$ cat src/rtl/square_fsm.sv
// ---------------------------------------------------------------------------
// square_fsm
//
// Sequential unsigned integer squarer: dt_o = dt_i * dt_i.
// A radix-2 shift-add multiplier runs under a three-state FSM (IDLE/CALC/DONE).
// Each operation takes one iteration per operand bit.
// This block is the counterpart of the sqrt block and uses the same
// enb_i/busy_o control handshake, so the two can be swapped or chained.
//
// Ports
//   clk     in   1          system clock, rising edge
//   rstn_i  in   1          asynchronous active-low reset
//   enb_i   in   1          start request, only looked at while idle
//   dt_i    in   WIDTH      operand, captured on the accepted start edge
//   busy_o  out  1          high while an operation is in flight
//   done_o  out  1          one-cycle pulse when dt_o has just been updated
//   dt_o    out  2*WIDTH    result register, holds until the next completion
//
// Timing (start edge E0)
//   busy_o is high from E0 through E(WIDTH+1), which is WIDTH+1 cycles.
//   dt_o and done_o update at E(WIDTH+1).
//   A start request in the done_o cycle is accepted, because the FSM is
//   already back in IDLE by then. Back-to-back operations therefore complete
//   once every WIDTH+2 cycles.
// ---------------------------------------------------------------------------
module square_fsm #(
  parameter int WIDTH = 8
) (
  input  logic                 clk,
  input  logic                 rstn_i,
  input  logic                 enb_i,
  input  logic [WIDTH-1:0]     dt_i,
  output logic                 busy_o,
  output logic                 done_o,
  output logic [2*WIDTH-1:0]   dt_o
);

  // The counter must be able to hold WIDTH-1, which is the index of the
  // last iteration.
  localparam int               CNT_W    = $clog2(WIDTH + 1);
  localparam logic [CNT_W-1:0] CNT_LAST = CNT_W'(WIDTH - 1);

  typedef enum logic [1:0] {
    IDLE = 2'd0,
    CALC = 2'd1,
    DONE = 2'd2
  } state_e;

  state_e               state_q,  state_d;
  logic [2*WIDTH-1:0]   mcand_q,  mcand_d;
  logic [WIDTH-1:0]     mplier_q, mplier_d;
  logic [2*WIDTH-1:0]   acc_q,    acc_d;
  logic [CNT_W-1:0]     cnt_q,    cnt_d;
  logic [2*WIDTH-1:0]   res_q,    res_d;
  logic                 busy_q,   busy_d;
  logic                 done_q,   done_d;

  // State and datapath registers.
  // Reset discards any in-flight operation. Clearing done_q here also
  // guarantees that an aborted operation never produces a completion pulse.
  always_ff @(posedge clk or negedge rstn_i) begin
    if (!rstn_i) begin
      state_q  <= IDLE;
      mcand_q  <= '0;
      mplier_q <= '0;
      acc_q    <= '0;
      cnt_q    <= '0;
      res_q    <= '0;
      busy_q   <= 1'b0;
      done_q   <= 1'b0;
    end else begin
      state_q  <= state_d;
      mcand_q  <= mcand_d;
      mplier_q <= mplier_d;
      acc_q    <= acc_d;
      cnt_q    <= cnt_d;
      res_q    <= res_d;
      busy_q   <= busy_d;
      done_q   <= done_d;
    end
  end

  // Next-state and datapath update logic.
  // Every register holds its value unless the current state says otherwise.
  // done_d defaults low, so done_o is a single-cycle pulse.
  always_comb begin
    state_d  = state_q;
    mcand_d  = mcand_q;
    mplier_d = mplier_q;
    acc_d    = acc_q;
    cnt_d    = cnt_q;
    res_d    = res_q;
    busy_d   = busy_q;
    done_d   = 1'b0;

    unique case (state_q)
      IDLE: begin
        // Requests are only sampled here, so enb_i is ignored while busy
        // and is never queued.
        if (enb_i) begin
          mcand_d  = {{WIDTH{1'b0}}, dt_i};
          mplier_d = dt_i;
          acc_d    = '0;
          cnt_d    = '0;
          busy_d   = 1'b1;
          state_d  = CALC;
        end
      end

      CALC: begin
        // Each iteration consumes one multiplier bit, starting from the LSB.
        // The product of two WIDTH-bit values always fits in 2*WIDTH bits,
        // so the accumulator add can never carry out.
        if (mplier_q[0]) begin
          acc_d = acc_q + mcand_q;
        end
        mcand_d  = mcand_q << 1;
        mplier_d = mplier_q >> 1;
        cnt_d    = cnt_q + CNT_W'(1);
        if (cnt_q == CNT_LAST) begin
          state_d = DONE;
        end
      end

      DONE: begin
        res_d   = acc_q;
        done_d  = 1'b1;
        busy_d  = 1'b0;
        state_d = IDLE;
      end

      default: begin
        busy_d  = 1'b0;
        state_d = IDLE;
      end
    endcase
  end

  // Output logic.
  // All outputs come straight from registers, so none of them can glitch.
  always_comb begin
    busy_o = busy_q;
    done_o = done_q;
    dt_o   = res_q;
  end

endmodule

$ cat config.mk
export PLATFORM = asap7
export DESIGN_NAME = square_fsm
export DESIGN_NICKNAME = d
export VERILOG_FILES = /design/src/rtl/square_fsm.sv
export SDC_FILE = /design/constraint.sdc
export NUM_CORES = 1
export LEC_CHECK = 0
export ABC_AREA = 1
export ABC_CLOCK_PERIOD_IN_PS = 350
export BUFFER_PORTS_ARGS = -buffer_cell BUFx2_ASAP7_75t_R
export CAP_MARGIN = 20
export CORE_ASPECT_RATIO = 1.5
export CORE_MARGIN = 1
export CORE_UTILIZATION = 35
export CORNER = TC
export DETAILED_ROUTE_END_ITERATION = 8
export PLACE_DENSITY = 0.53
export SLEW_MARGIN = 15
export SYNTH_ARGS = -nofsm -noshare
export SYNTH_HDL_FRONTEND = slang
export SYNTH_SLANG_ARGS = --single-unit
$ cat constraint.sdc
# times in ps, capacitances in fF
create_clock -name clk -period 350 [get_ports clk]
set_clock_uncertainty 20 [all_clocks]
set_input_delay 35 -clock clk [delete_from_list [all_inputs] [get_ports clk]]
set_output_delay 35 -clock clk [all_outputs]
set_load 2 [all_outputs]
## Yosys cells after proc, flatten, opt, wreduce, memory -nomap -nowiden

Index checks and enable logic that the tools add are counted.
W data, S select, Z words.

| storage, ports and cells | value |
|---|---|
| memory bits (read-only) | 0 |
| memories kept | 0 |
| bits in latches | 0 |
| RAM bits | 0 |
| bits in registers | 64 |

| cells by class | value |
|---|---|
| bitwise operators | 1 |
| reduce and logical (&&, ||, !) cells | 6 |
| equal/unequal tests | 6 |
| div/mod/pow operators | 0 |
| multiply operators | 0 |
| $add $sub $neg | 2 |
| shift-type cells | 0 |
| mux-type cells | 15 |
| order comparisons | 0 |

Operators with widths:

| cell | count |
|---|---|
| $pmux W16 S2 | 2 |
| $mux W16 | 3 |
| $add A16 B16 Y16 | 1 |
| $pmux W8 S2 | 1 |
| $mux W8 | 1 |
| $pmux W4 S2 | 1 |
| $ne A2 B2 Y1 const B | 3 |
| $reduce_and A2 Y1 | 3 |
| $add A4 B1 Y4 const B | 1 |
| $eq A4 B3 Y1 const B | 1 |
| $mux W2 | 2 |
| $mux W4 | 1 |
| $pmux W2 S2 | 1 |
| $reduce_and A3 Y1 | 1 |
| $eq A2 B1 Y1 const B | 1 |
| $eq A2 B2 Y1 const B | 1 |
| $logic_not A2 Y1 | 1 |
| $mux W1 | 2 |
| $pmux W1 S2 | 1 |
| $reduce_bool A2 Y1 | 1 |
| $not A1 Y1 | 1 |

## Longest topological paths before layout

Gate-level depths: netlist (run 1).

| depth | value |
|---|---|
| depth in word-level cells | 3 |
| mapped depth | 11 |

## Worst setup path before layout (run 1)

No wires, ideal clock.

| timing | value |
|---|---|
| kind | register to register |
| from | register acc_q[0] |
| to | register acc_q[14] |
| data required time | 302.4 ps |
| path slack | 33.3 ps |
| clock period less this slack | 316.7 ps |
| arrival | 269.1 ps |
| cell stages (with the launch flop) | 11 |
| path through | DFFASRHQNx1 NOR2x1 FAx1 INVx1 NAND2x1 NOR2x1 OAI21x1 NOR2x1 NOR3x1 NOR2x1 OAI21x1 |

| on the way | value |
|---|---|
| longest elaborated chain between the ends | 3 |

Ends and longest elaborated chain:

| what | line | source |
|---|---|---|
| start: declaration | 52 | `logic [2*WIDTH-1:0] acc_q, acc_d;` |
| start signal: assignment | 66 | `acc_q <= '0;` |
| start signal: assignment | 75 | `acc_q <= acc_d;` |
| $add A16 B16 Y16 | 115 | `acc_d = acc_q + mcand_q;` |
| $mux W16 | 114 | `if (mplier_q[0]) begin` |
| $pmux W16 S2 | 96 | `unique case (state_q)` |

Every way passes these cells. The select of a mux whose other input is x is not followed.
A chain may end at the register's enable or synchronous reset.

## Worst setup path after layout (run 1)

Same ends and word-level chain as after synthesis.

==> PnR_summary.wiki, run 1 <==
{| class="wikitable"
! Metric !! Value
|-
| Kind of start point of the critical path || flop
|-
| Post-DP HPWL || approximately 860 µm
|-
| Cells taking the most area after synthesis || DFFASRHQNx1, NOR2x1, OAI21x1
|-
| Setup bufs post-CTS || 0
|-
| Pwr Density || ~20000 mW/mm²
|-
| Max-cap violations || 0
|-
| Distinct cell type count after synthesis || 34
|-
| Crit share post-route || 89.0%
|-
| Final hold viol count || 0
|-
| DRT Wirelength || 1.08 mm
|-
| Row count || a little under 60
|-
| TritonCTS clock tree || done
|-
| Overall Global Routing Usage || under 10%
|-
| Cell area after synthesis || 59.4 µm²
|-
| Maximum fanout along the worst path || 4
|-
| Classification of the worst setup path || reg2reg
|-
| Average wire per standard cell || 1.60 µm
|-
| Rel. slew slack || approximately 67%
|-
| Critical Path RT || around 370 ps
|-
| Clock transition at the registers of the reported paths || approximately 24 ps
|-
| Worst hold slack || 4.66 ps
|-
| Worst Hold Launch || dt_i[7]
|-
| Diode insertion count for antenna repair || 0
|-
| Post-layout instance count excluding filler cells || approximately 680
|-
| Number of filler cells placed in the layout || between 800 and 900
|-
| Die boundary width || 12.6 µm
|-
| M4 wire len || roughly 50 µm
|-
| Dominant cell type by area after synthesis || DFFASRHQNx1
|-
| Post-synthesis async set-or-reset flop share || 100%
|-
| Initial DRT Pass Iterations || 4
|-
| Pin count of the biggest net entering global routing || 42
|-
| Run status || finished, final reports clean
|-
| Post-Synthesis Cells || around 430
|-
| Maximum achievable frequency || between 3000 and 4000 MHz
|-
| Total area of sequential cells || 24.3 µm²
|-
| Final weighted congestion in routability-driven placement || around 0.55
|-
| CP Launch Point || acc_q[0]
|-
| Detailed-routed wire length on M3 || 607 µm
|-
| Quantity of hold-fixing buffers added after cts || 21
|-
| Final setup violating endpoints || 0
|-
| Max-slew violations || 0
|-
| Number of global-route vias before repair || between 3000 and 4000
|-
| Setup TNS || 0 ps
|-
| Share of post-route cells with drive strength above 1 || around 25%
|-
| Detail-routed via count per cell || ~5.7
|-
| Worst slew pin tran || about 110 ps
|-
| Footprint of the multi-input gates || 30.2 µm²
|-
| Clock Latency Late Sink || ~64 ps
|-
| Core Region || 166 µm²
|-
| Ports || 29
|-
| Starting utilization of the core area || between 30% and 40%
|-
| Number of nets in the layout || between 500 and 600
|-
| Most common cell in the netlist || INVx1
|-
| Residual antenna-violating net count after detailed routing || 0
|-
| Post-route minimum period || 311 ps
|-
| Classification of the worst-slack hold path || in2reg
|-
| Total number of clock tree sinks || 64
|-
| Cell count after placement || around 640
|-
| CP arrival || between 300 and 400 ps
|-
| Sequential fraction of the synthesis area || between 40% and 50%
|-
| Leading post-synthesis cells by instance count || INVx1, DFFASRHQNx1, NOR2x1
|-
| M2 wire length || slightly above 400 µm
|-
| Max Buffers Root-to-Sink || 2
|-
| Area share of the leading cell type in the synthesized netlist || 40.8%
|-
| Peak supply drop || 4.72 mV
|-
| First-pass GRT wire length || about 1.8 mm
|-
| Die Area || around 230 µm²
|-
| # H-tree levels || 3
|-
| I/O Buffers || 28
|-
| Leakage power of the design || between 40 and 50 nW
|-
| RSZ-0062 raised after global routing || false
|-
| Congestion Overflow GR || 0
|-
| Critical Path End Type || flop
|-
| Layout overhead on the synthesized area || 18.9%
|-
| Routed via count || 3862
|-
| DRC violations left || 0
|-
| TritonCTS Buffers || 9
|-
| Violation count after the first detailed-routing iteration || between 50 and 60
|-
| Yosys synthesis warning count || 1
|-
| Synthesized area per cell || roughly 0.14 µm²
|-
| Die height || 18.0 µm
|-
| CTS resizes || 0
|-
| Flip-flop and latch count after synthesis || 64
|-
| Uppermost signal routing layer after detailed routing || M5
|-
| Most used flip-flop cell after synthesis || DFFASRHQNx1
|-
| Clock Root Buffer || BUFx4
|-
| Startpoint of the worst-slack reg-to-reg timing path || acc_q[0]
|}
-- path summary, 6_finish.rpt --
| kind | to | cells past startpoint | slack [ps] |
|---|---|---|---|
| max | acc_q[14] | 10 | 39 |
| max in group asynchronous | acc_q[10] | 5 | 251 |
| max reg2reg | acc_q[14] | 10 | 39 |
| min | mplier_q[7] | 4 | 5 |
| min in group asynchronous | mplier_q[2] | 5 | 10 |
| min reg2reg | mplier_q[6] | 1 | 37 |
-- layer usage --
metal | up-vias | global-route usage, %
M7 | - | 0
M5 | 0 | 1.77
M3 | 116 | 13.8
M2 | 2155 | 13.0
M4 | 23 | 1.58
M1 | 1568 | -
M6 | 0 | 0
-- placed cells by master, fill, tap and decap left out, types with 5 or more instances in the layout --
cell type,count
AOI21x1,20
NAND2x1,42
AO21x1,30
BUFx3,11
OR3x1,9
AO32x1,10
AOI22x1,13
TIEHIx1,64
NAND2x2,5
DFFASRHQNx1,64
BUFx2,49
INVx1,71
OAI21x1,32
XNOR2x2,6
NOR2x2,8
XOR2x2,14
NOR2x1,47
AND2x2,9
OAI22x1,5
OA21x2,5
INVx2,7
BUFx4,9
-- kinds of logic (layout without fill, tap and decap cells) --
kind of cell             after synthesis  in the layout  synth area share, %
AO/OA/AOI/OAI                        121            121                 23.3
XOR/XNOR                              21             21                 5.69
adder cells (fa/ha/maj)                2              2                0.565
buffers and inverters                 94            157                 8.32
flip-flops                            64             64                 40.8
other                                  1             64               0.0736
AND/OR/NAND/NOR                      131            131                 21.2
-- metrics by stage --
| step | total power [mW] | setup slack [ps] | utilization (%) | instance area (µm²) |
|---|---|---|---|---|
| 3_5_place_dp | 1.26 | 37.7 | 40.7 | 67.5 |
| 3_3_place_gp | 1.26 | 41.5 | 40.7 | 67.5 |
| 6_report | 1.41 | 38.5 | 42.6 | 70.6 |
| 4_1_cts | 1.42 | 37.9 | 42.6 | 70.6 |
| 5_1_grt | 1.47 | 24.3 | 42.6 | 70.6 |
| 2_1_floorplan | 1.15 | 33.3 | - | 62.2 |
-- critical path: stages (launching register included) --
cell	delay, ps
DFFASRHQNx1	65
NOR2x1	27
FAx1	28
INVx1	24
NAND2x1	22
NOR2x1	15
OAI21x1	28
NOR2x1	20
NOR3x1	15
NOR2x1	13
OAI21x1	12
-- where the power goes --
| group | leakage [nW] | switching, mW | internal, mW |
|---|---|---|---|
| clock | 1.93 | 0.0867 | 0.0642 |
| combinational | 34.2 | 0.468 | 0.353 |
| sequential | 10.6 | 0.108 | 0.328 |
| total | 46.8 | 0.662 | 0.745 |
-- layout make-up --
class	instances	share of cell area, %
clock buffers	10	1.55
clock inverters	6	0.743
inverters	79	5.10
multi-input cells	275	42.7
flip-flops and latches	64	34.3
well taps	116	4.79
tie cells	64	3.96
repair buffers	62	6.83
-- sequential cells by signal, indices dropped and copies added (netlist names) --
register	flops
state_q	2
acc_q	16
done_o	1
cnt_q	4
dt_o	16
busy_o	1
mcand_q	16
mplier_q	8
Power figures use the tool's default switching activity.
==> inputs of run 2 (changes only) <==
Settings changed: ABC_AREA 1 to default, CAP_MARGIN 20 to default, CORE_MARGIN 1 to 1.2.
==> run 2 against run 1 <==
  * Highest routed layer unchanged
  * Combinational power grew 19%
  * Utilization grew 1.4 points
  * Maximum frequency shrank 9.1%
  * Non-clock buffer count grew 24
==> PnR_summary.wiki, run 2 <==
{| class="wikitable"
! Metric !! Value
|-
| Run status || finished, final reports clean
|-
| Yosys synthesis warning count || 1
|-
| Die Area || 235 µm²
|-
| Final setup violating endpoints || 0
|-
| Number of nets in the layout || 544
|-
| R2R Path End || acc_q[9]
|-
| Clock Root Buffer || BUFx4
|-
| Pin count of the biggest net entering global routing || 39
|-
| Most common cell in the netlist || DFFASRHQNx1
|-
| Max-slew violations || 0
|-
| Most frequent cells in the layout || DFFASRHQNx1, TIEHIx1, INVx1, BUFx2, BUFx3
|-
| Classification of the worst-slack hold path || in2reg
|-
| Share of post-route cells with drive strength above 1 || around two fifths
|-
| TritonCTS clock tree || done
|-
| Total number of clock tree sinks || 64
|-
| Critical Path End Type || flop
|-
| Final weighted congestion in routability-driven placement || 0.564
|-
| DRC violations left || 0
|-
| Number of global-route vias before repair || about 3800
|-
| Leakage power of the design || just under 50 nW
|-
| Most common cell type on the critical path || BUFx3
|-
| Startpoint of the worst-slack reg-to-reg timing path || acc_q[1]
|-
| Ports || 29
|-
| Maximum achievable frequency || slightly below 3000 MHz
|-
| I/O Buffers || 28
|-
| Number of cells on the worst reg-to-reg path || 9
|-
| Max-cap violations || 0
|-
| Worst Hold Launch || enb_i
|-
| Kind of start point of the critical path || flop
|-
| Row count || 57
|-
| Number of filler cells placed in the layout || about 840
|-
| Overall Global Routing Usage || around 6.5%
|-
| Clock Latency Late Sink || around 62 ps
|-
| Residual antenna-violating net count after detailed routing || 0
|-
| Detailed-routed wire length on M3 || between 700 and 800 µm
|-
| Worst slew pin tran || approximately 140 ps
|-
| Starting utilization of the core area || approximately 36%
|-
| Worst hold path stage count || 3
|-
| Pwr Density || approximately 22000 mW/mm²
|-
| Flip-flop and latch count after synthesis || 64
|-
| Layout overhead on the synthesized area || 21.8%
|-
| # H-tree levels || 3
|-
| Diode insertion count for antenna repair || 0
|-
| Congestion Overflow GR || 0
|-
| Total area of sequential cells || roughly 24 µm²
|-
| RSZ-0062 raised after global routing || true
|-
| Core Region || around 160 µm²
|-
| Max Buffers Root-to-Sink || 2
|-
| Leading post-synthesis cells by instance count || DFFASRHQNx1, INVx1, OA21x2
|-
| Worst-case register-to-register setup slack || approximately 7.4 ps
|-
| Worst hold slack || about 3.3 ps
|-
| Post-route minimum period || 343 ps
|-
| Distinct cell type count after synthesis || 37
|-
| Die boundary width || roughly 13 µm
|-
| M2 wire length || between 400 and 500 µm
|-
| M4 wire len || roughly 51 µm
|-
| First-pass GRT wire length || 1.94 mm
|-
| Peak supply drop || around 4.6 mV
|-
| Sequential fraction of the synthesis area || 41.7%
|-
| Most used flip-flop cell after synthesis || DFFASRHQNx1
|-
| Routed via count || slightly above 4000
|-
| Violation count after the first detailed-routing iteration || 106
|-
| Dominant cell type by area after synthesis || DFFASRHQNx1
|-
| Post-synthesis async set-or-reset flop share || 100%
|-
| Worst Hold Path EP || busy_o
|-
| Slowest library cell on the worst path || DFFASRHQNx1
|-
| Cells taking the most area after synthesis || DFFASRHQNx1, OA21x2, OA211x2
|-
| DRT Wirelength || roughly 1.2 mm
|-
| Final hold viol count || 0
|-
| Cell breakdown of the critical path || BUFx3 -> BUFx3 -> AOI211x1 -> OA21x2 -> AO211x2 -> AO21x2 -> XNOR2x2 -> OA211x2 -> AOI21x1
|-
| Clock transition at the registers of the reported paths || around 20 ps
|-
| Overall power consumption || between 1.5 and 2 mW
|-
| CP arrival || 368 ps
|-
| Rel. slew slack || between 50% and 60%
|-
| Maximum fanout along the worst path || 4
|-
| Longest individual stage delay on the worst path || around 66 ps
|-
| Crit share post-route || 97.9%
|-
| Classification of the worst setup path || reg2reg
|-
| Footprint of the multi-input gates || between 20 and 30 µm²
|-
| Initial DRT Pass Iterations || 3
|-
| Detail-routed via count per cell || roughly 6.3
|-
| TritonCTS Buffers || 9
|-
| Post-DP HPWL || 925 µm
|-
| Area share of the leading cell type in the synthesized netlist || 41.7%
|-
| Critical Path RT || roughly 380 ps
|-
| Synthesized area per cell || 0.145 µm²
|-
| Die height || roughly 18 µm
|-
| Post-Synthesis Cells || 401
|-
| Average wire per standard cell || 1.86 µm
|-
| Cell area after synthesis || 58.2 µm²
|}
==> run 2: cell types whose count changed in the layout (fill, tap and decap cells not counted), sizes merged, moves of 15 or more <==
cell | before | now
BUF | 72 | 101
INV | 85 | 47
NAND2 | 47 | 21
NOR2 | 55 | 9
OA21 | 5 | 30
OA211 | 0 | 21
OAI21 | 32 | 17
==> run 2: metal layers <==
layer,GRT usage [%],vias up,share of wire (%)
M1,-,1566,-
M2,12.6,2357,34
M3,15.6,143,60
M4,1.41,25,4.2
M5,1.54,0,1.5
M6,0,0,0
M7,0,-,0
==> run 2: per-stage QoR <==
step / area, µm² / setup TNS, ps / std cells / setup slack [ps] / utilization (%)
6_report: 71.0 / 0 / 651 / 7.36 / 44.0
5_1_grt: 71.0 / -12.3 / 651 / -4.26 / 44.0
4_1_cts: 70.5 / 0 / 646 / 1.64 / 43.7
3_5_place_dp: 67.6 / 0 / 617 / 6.03 / 42.0
3_3_place_gp: 67.6 / 0 / 617 / 9.58 / 42.0
2_1_floorplan: 61.0 / -18.2 / 464 / -9.84 / -
==> run 2: worst max-delay path, delay by kind of cell, from the launching register on <==
kind | cells | cell delay (ps)
flip-flops | 1 | 66
buffers and inverters | 2 | 45
AO/OA/AOI/OAI | 6 | 154
XOR/XNOR | 1 | 40
==> run 2: power breakdown <==
group          internal [mW]  switching (mW)  total [mW]  leakage [nW]
clock                 0.0955          0.0783       0.174          2.38
combinational          0.496           0.482       0.978          35.6
sequential             0.332          0.0787       0.410          10.6
total                  0.923           0.639        1.56          48.6
==> run 2: worst max-delay path by stage <==
stage / slack (ps) / depth (start not counted) / endpoint / from
6_report: 7 / 9 / acc_q[9] / acc_q[1]
5_1_grt: -4 / 10 / acc_q[10] / acc_q[0]
4_1_cts: 2 / 10 / acc_q[10] / acc_q[0]
3_5_place_dp: 6 / 9 / acc_q[14] / acc_q[0]
3_3_place_gp: 10 / 9 / acc_q[12] / acc_q[0]
2_1_floorplan: -10 / 9 / acc_q[14] / mcand_q[1]
==> run 2: what timing repair did <==
action,4_1_cts,5_1_grt
setup buffers,0,4
resized for setup,0,1
hold buffers,13,1
endpoints found under the hold margin,41,2
setup endpoints to repair,0,5
==> run 2: cell type report <==
| cell class | count | share of cell area [%] |
|---|---|---|
| Clock buffer | 15 | 2.57 |
| Clock inverter | 1 | 0.103 |
| Tie cell | 64 | 3.94 |
| Tap cell | 114 | 4.68 |
| Timing Repair Buffer | 86 | 9.99 |
| Sequential cell | 64 | 34.2 |
| Multi-Input combinational cell | 261 | 41.7 |
| Inverter | 46 | 2.86 |
==> run 2: cells by family after synthesis <==
family                   Yosys count  share of synthesized area, %
AO/OA/AOI/OAI                    136                          27.5
AND/OR/NAND/NOR                   92                          14.5
buffers and inverters             75                          7.51
flip-flops                        64                          41.7
XOR/XNOR                          24                          6.63
adder cells (fa/ha/maj)            9                          2.15
other                              1                        0.0751
==> inputs of run 3 (changes only) <==
Settings changed: CORE_MARGIN 1.2 to 1.
==> run 3 against run 2 <==
  * The run now ends with negative setup slack unresolved
  * Register-to-register slack got worse by 11 ps
  * Worst setup slack got worse by 11 ps
  * Largest cell class unchanged
  * Die area decreased by 5.2%
  * Non-clock buffer count unchanged
  * Largest power group unchanged
  * Sequential power about the same
==> PnR_summary.wiki, run 3 (same netlist as run 2, synthesis figures left out) <==
{| class="wikitable"
! Metric !! Value
|-
| TritonCTS clock tree || done
|-
| Violation count after the first detailed-routing iteration || 95
|-
| Average wire per standard cell || between 1.5 and 2 µm
|-
| Longest individual stage delay on the worst path || 67 ps
|-
| Pin count of the biggest net entering global routing || 36
|-
| Pwr Density || approximately 22000 mW/mm²
|-
| Max-cap violations || 0
|-
| Ports || 29
|-
| Final hold viol count || 0
|-
| Critical Path RT || 375 ps
|-
| Max-slew violations || 0
|-
| CTS resizes || 0
|-
| Core Region || 164 µm²
|-
| Instance area at placement || 67.7 µm²
|-
| Die Area || approximately 220 µm²
|-
| Total number of clock tree sinks || between 60 and 70
|-
| Maximum achievable frequency || 2830 MHz
|-
| Slowest library cell on the worst path || DFFASRHQNx1
|-
| Post-DP HPWL || 921 µm
|-
| Run status || finished, violations left
|-
| Clock Root Buffer || BUFx4
|-
| Violated checks || negative setup slack
|-
| Kind of start point of the critical path || flop
|-
| Worst slew pin tran || roughly 140 ps
|-
| TritonCTS Buffers || 9
|-
| Overall power consumption || between 1.5 and 2 mW
|-
| Number of nets in the layout || between 500 and 600
|-
| Starting utilization of the core area || between 30% and 40%
|-
| Classification of the worst-slack hold path || in2async
|-
| Critical Path End Type || flop
|-
| Clock transition at the registers of the reported paths || approximately 22 ps
|-
| Crit share post-route || 101%
|-
| Congestion Overflow GR || 0
|-
| Residual antenna-violating net count after detailed routing || 0
|-
| Final critical-path setup slack || -3.43 ps
|-
| Post-route minimum period || ~350 ps
|-
| RSZ-0062 raised after global routing || true
|-
| Detail-routed via count per cell || between 6 and 7
|-
| Worst hold slack || between 1 and 1.5 ps
|-
| Rel. slew slack || between 50% and 60%
|-
| Peak supply drop || about 5.4 mV
|-
| Die boundary width || between 10 and 15 µm
|-
| Number of global-route vias before repair || 3900
|-
| Most common cell type on the critical path || MAJx2
|-
| Most frequent cells in the layout || DFFASRHQNx1, TIEHIx1, INVx1, BUFx2, BUFx3
|-
| I/O Buffers || 28
|-
| Row count || a little under 60
|-
| Share of post-route cells with drive strength above 1 || roughly 40%
|-
| Final weighted congestion in routability-driven placement || around 0.54
|-
| CP arrival || approximately 380 ps
|-
| Max Buffers Root-to-Sink || 2
|-
| Cell breakdown of the critical path || INVx2 -> FAx1 -> MAJx2 -> MAJx2 -> BUFx6f -> OAI21x1 -> AOI211x1 -> XNOR2x2 -> AO21x1 -> OA21x2
|-
| Final standard cell area without fillers || 70.7 µm²
|-
| First-pass GRT wire length || 1.90 mm
|-
| # H-tree levels || 3
|-
| Leakage power of the design || between 40 and 50 nW
|-
| Diode insertion count for antenna repair || 0
|-
| DRT Wirelength || roughly 1.2 mm
|-
| Maximum fanout along the worst path || 2
|-
| Initial DRT Pass Iterations || 4
|-
| Final setup violating endpoints || 2
|-
| Layout overhead on the synthesized area || 21.3%
|-
| Classification of the worst setup path || reg2reg
|-
| DRC violations left || 0
|-
| Overall Global Routing Usage || 6.77%
|-
| Routed via count || about 4000
|-
| Clock Latency Late Sink || around 62 ps
|-
| Die height || about 18 µm
|}
-- run 3: cell types whose count changed in the layout (fill, tap and decap cells not counted) --
cell    delta
BUFx8      -1
BUFx10     -1
BUFx3      +1
INVx4      +1
BUFx6f     -1
-- run 3: final timing paths --
| check | slack [ps] | cells after the start | endpoint | from |
|---|---|---|---|---|
| setup / recovery | -3 | 10 | acc_q[8] | acc_q[1] |
| hold / removal | 1 | 4 | mplier_q[2] | rstn_i |
| setup reg to reg | -3 | 10 | acc_q[8] | acc_q[1] |
| hold reg to reg | 37 | 1 | mplier_q[2] | mplier_q[2] |
| max in group asynchronous | 253 | 4 | acc_q[6] | rstn_i |
| min in group clk | 10 | 4 | mplier_q[7] | dt_i[7] |
-- run 3: power by group --
group          leakage (nW)  switching (mW)  internal [mW]
Clock                  1.94          0.0788         0.0756
Sequential             10.6          0.0788          0.332
Combinational          35.6           0.478          0.494
-- run 3: cell type report --
| cell class | count | area, µm² |
|---|---|---|
| Multi-Input combinational cell | 261 | 29.6 |
| Tie cell | 64 | 2.80 |
| Fill cell | 875 | 93.4 |
| Timing Repair Buffer | 86 | 7.03 |
| Inverter | 46 | 2.03 |
| Clock buffer | 13 | 1.44 |
| Tap cell | 116 | 3.38 |
| Sequential cell | 64 | 24.3 |
| Clock inverter | 2 | 0.160 |
-- run 3: metal layers --
| layer | up-vias | global-route usage (%) | wire (µm) |
|---|---|---|---|
| M4 | 30 | 1.36 | 58 |
| M2 | 2270 | 12.7 | 390 |
| M5 | 0 | 1.81 | 26 |
| M6 | 0 | 0 | 0 |
| M7 | - | 0 | 0 |
| M1 | 1565 | - | - |
| M3 | 154 | 16.4 | 720 |
-- run 3: through the flow --
step	utilization (%)	worst slack, ps	cells	TNS [ps]
global placement	41.3	3.20	619	0
floorplan	-	-9.84	464	-18.2
finish	43.1	-3.43	652	-6.41
CTS	42.9	-2.76	648	-2.76
global route	43.1	-17.4	652	-47.4
detailed placement	41.3	0.547	619	0
-- run 3: timing repair --
action                     in CTS  in global routing
setup buffers                   0                  4
hold endpoints to repair       45                  0
pin swaps                       1                  4
hold buffers                   14                  0
setup endpoints to repair       2                  5
-- run 3: critical path, delay by kind of cell (launching register included) --
kind / cells / cell delay (ps)
adders and majority gates: 3 / 96
AOI/OAI and AO/OA: 4 / 80
xor gates and xnor gates: 1 / 35
buffers and inverters: 2 / 36
DFF: 1 / 67
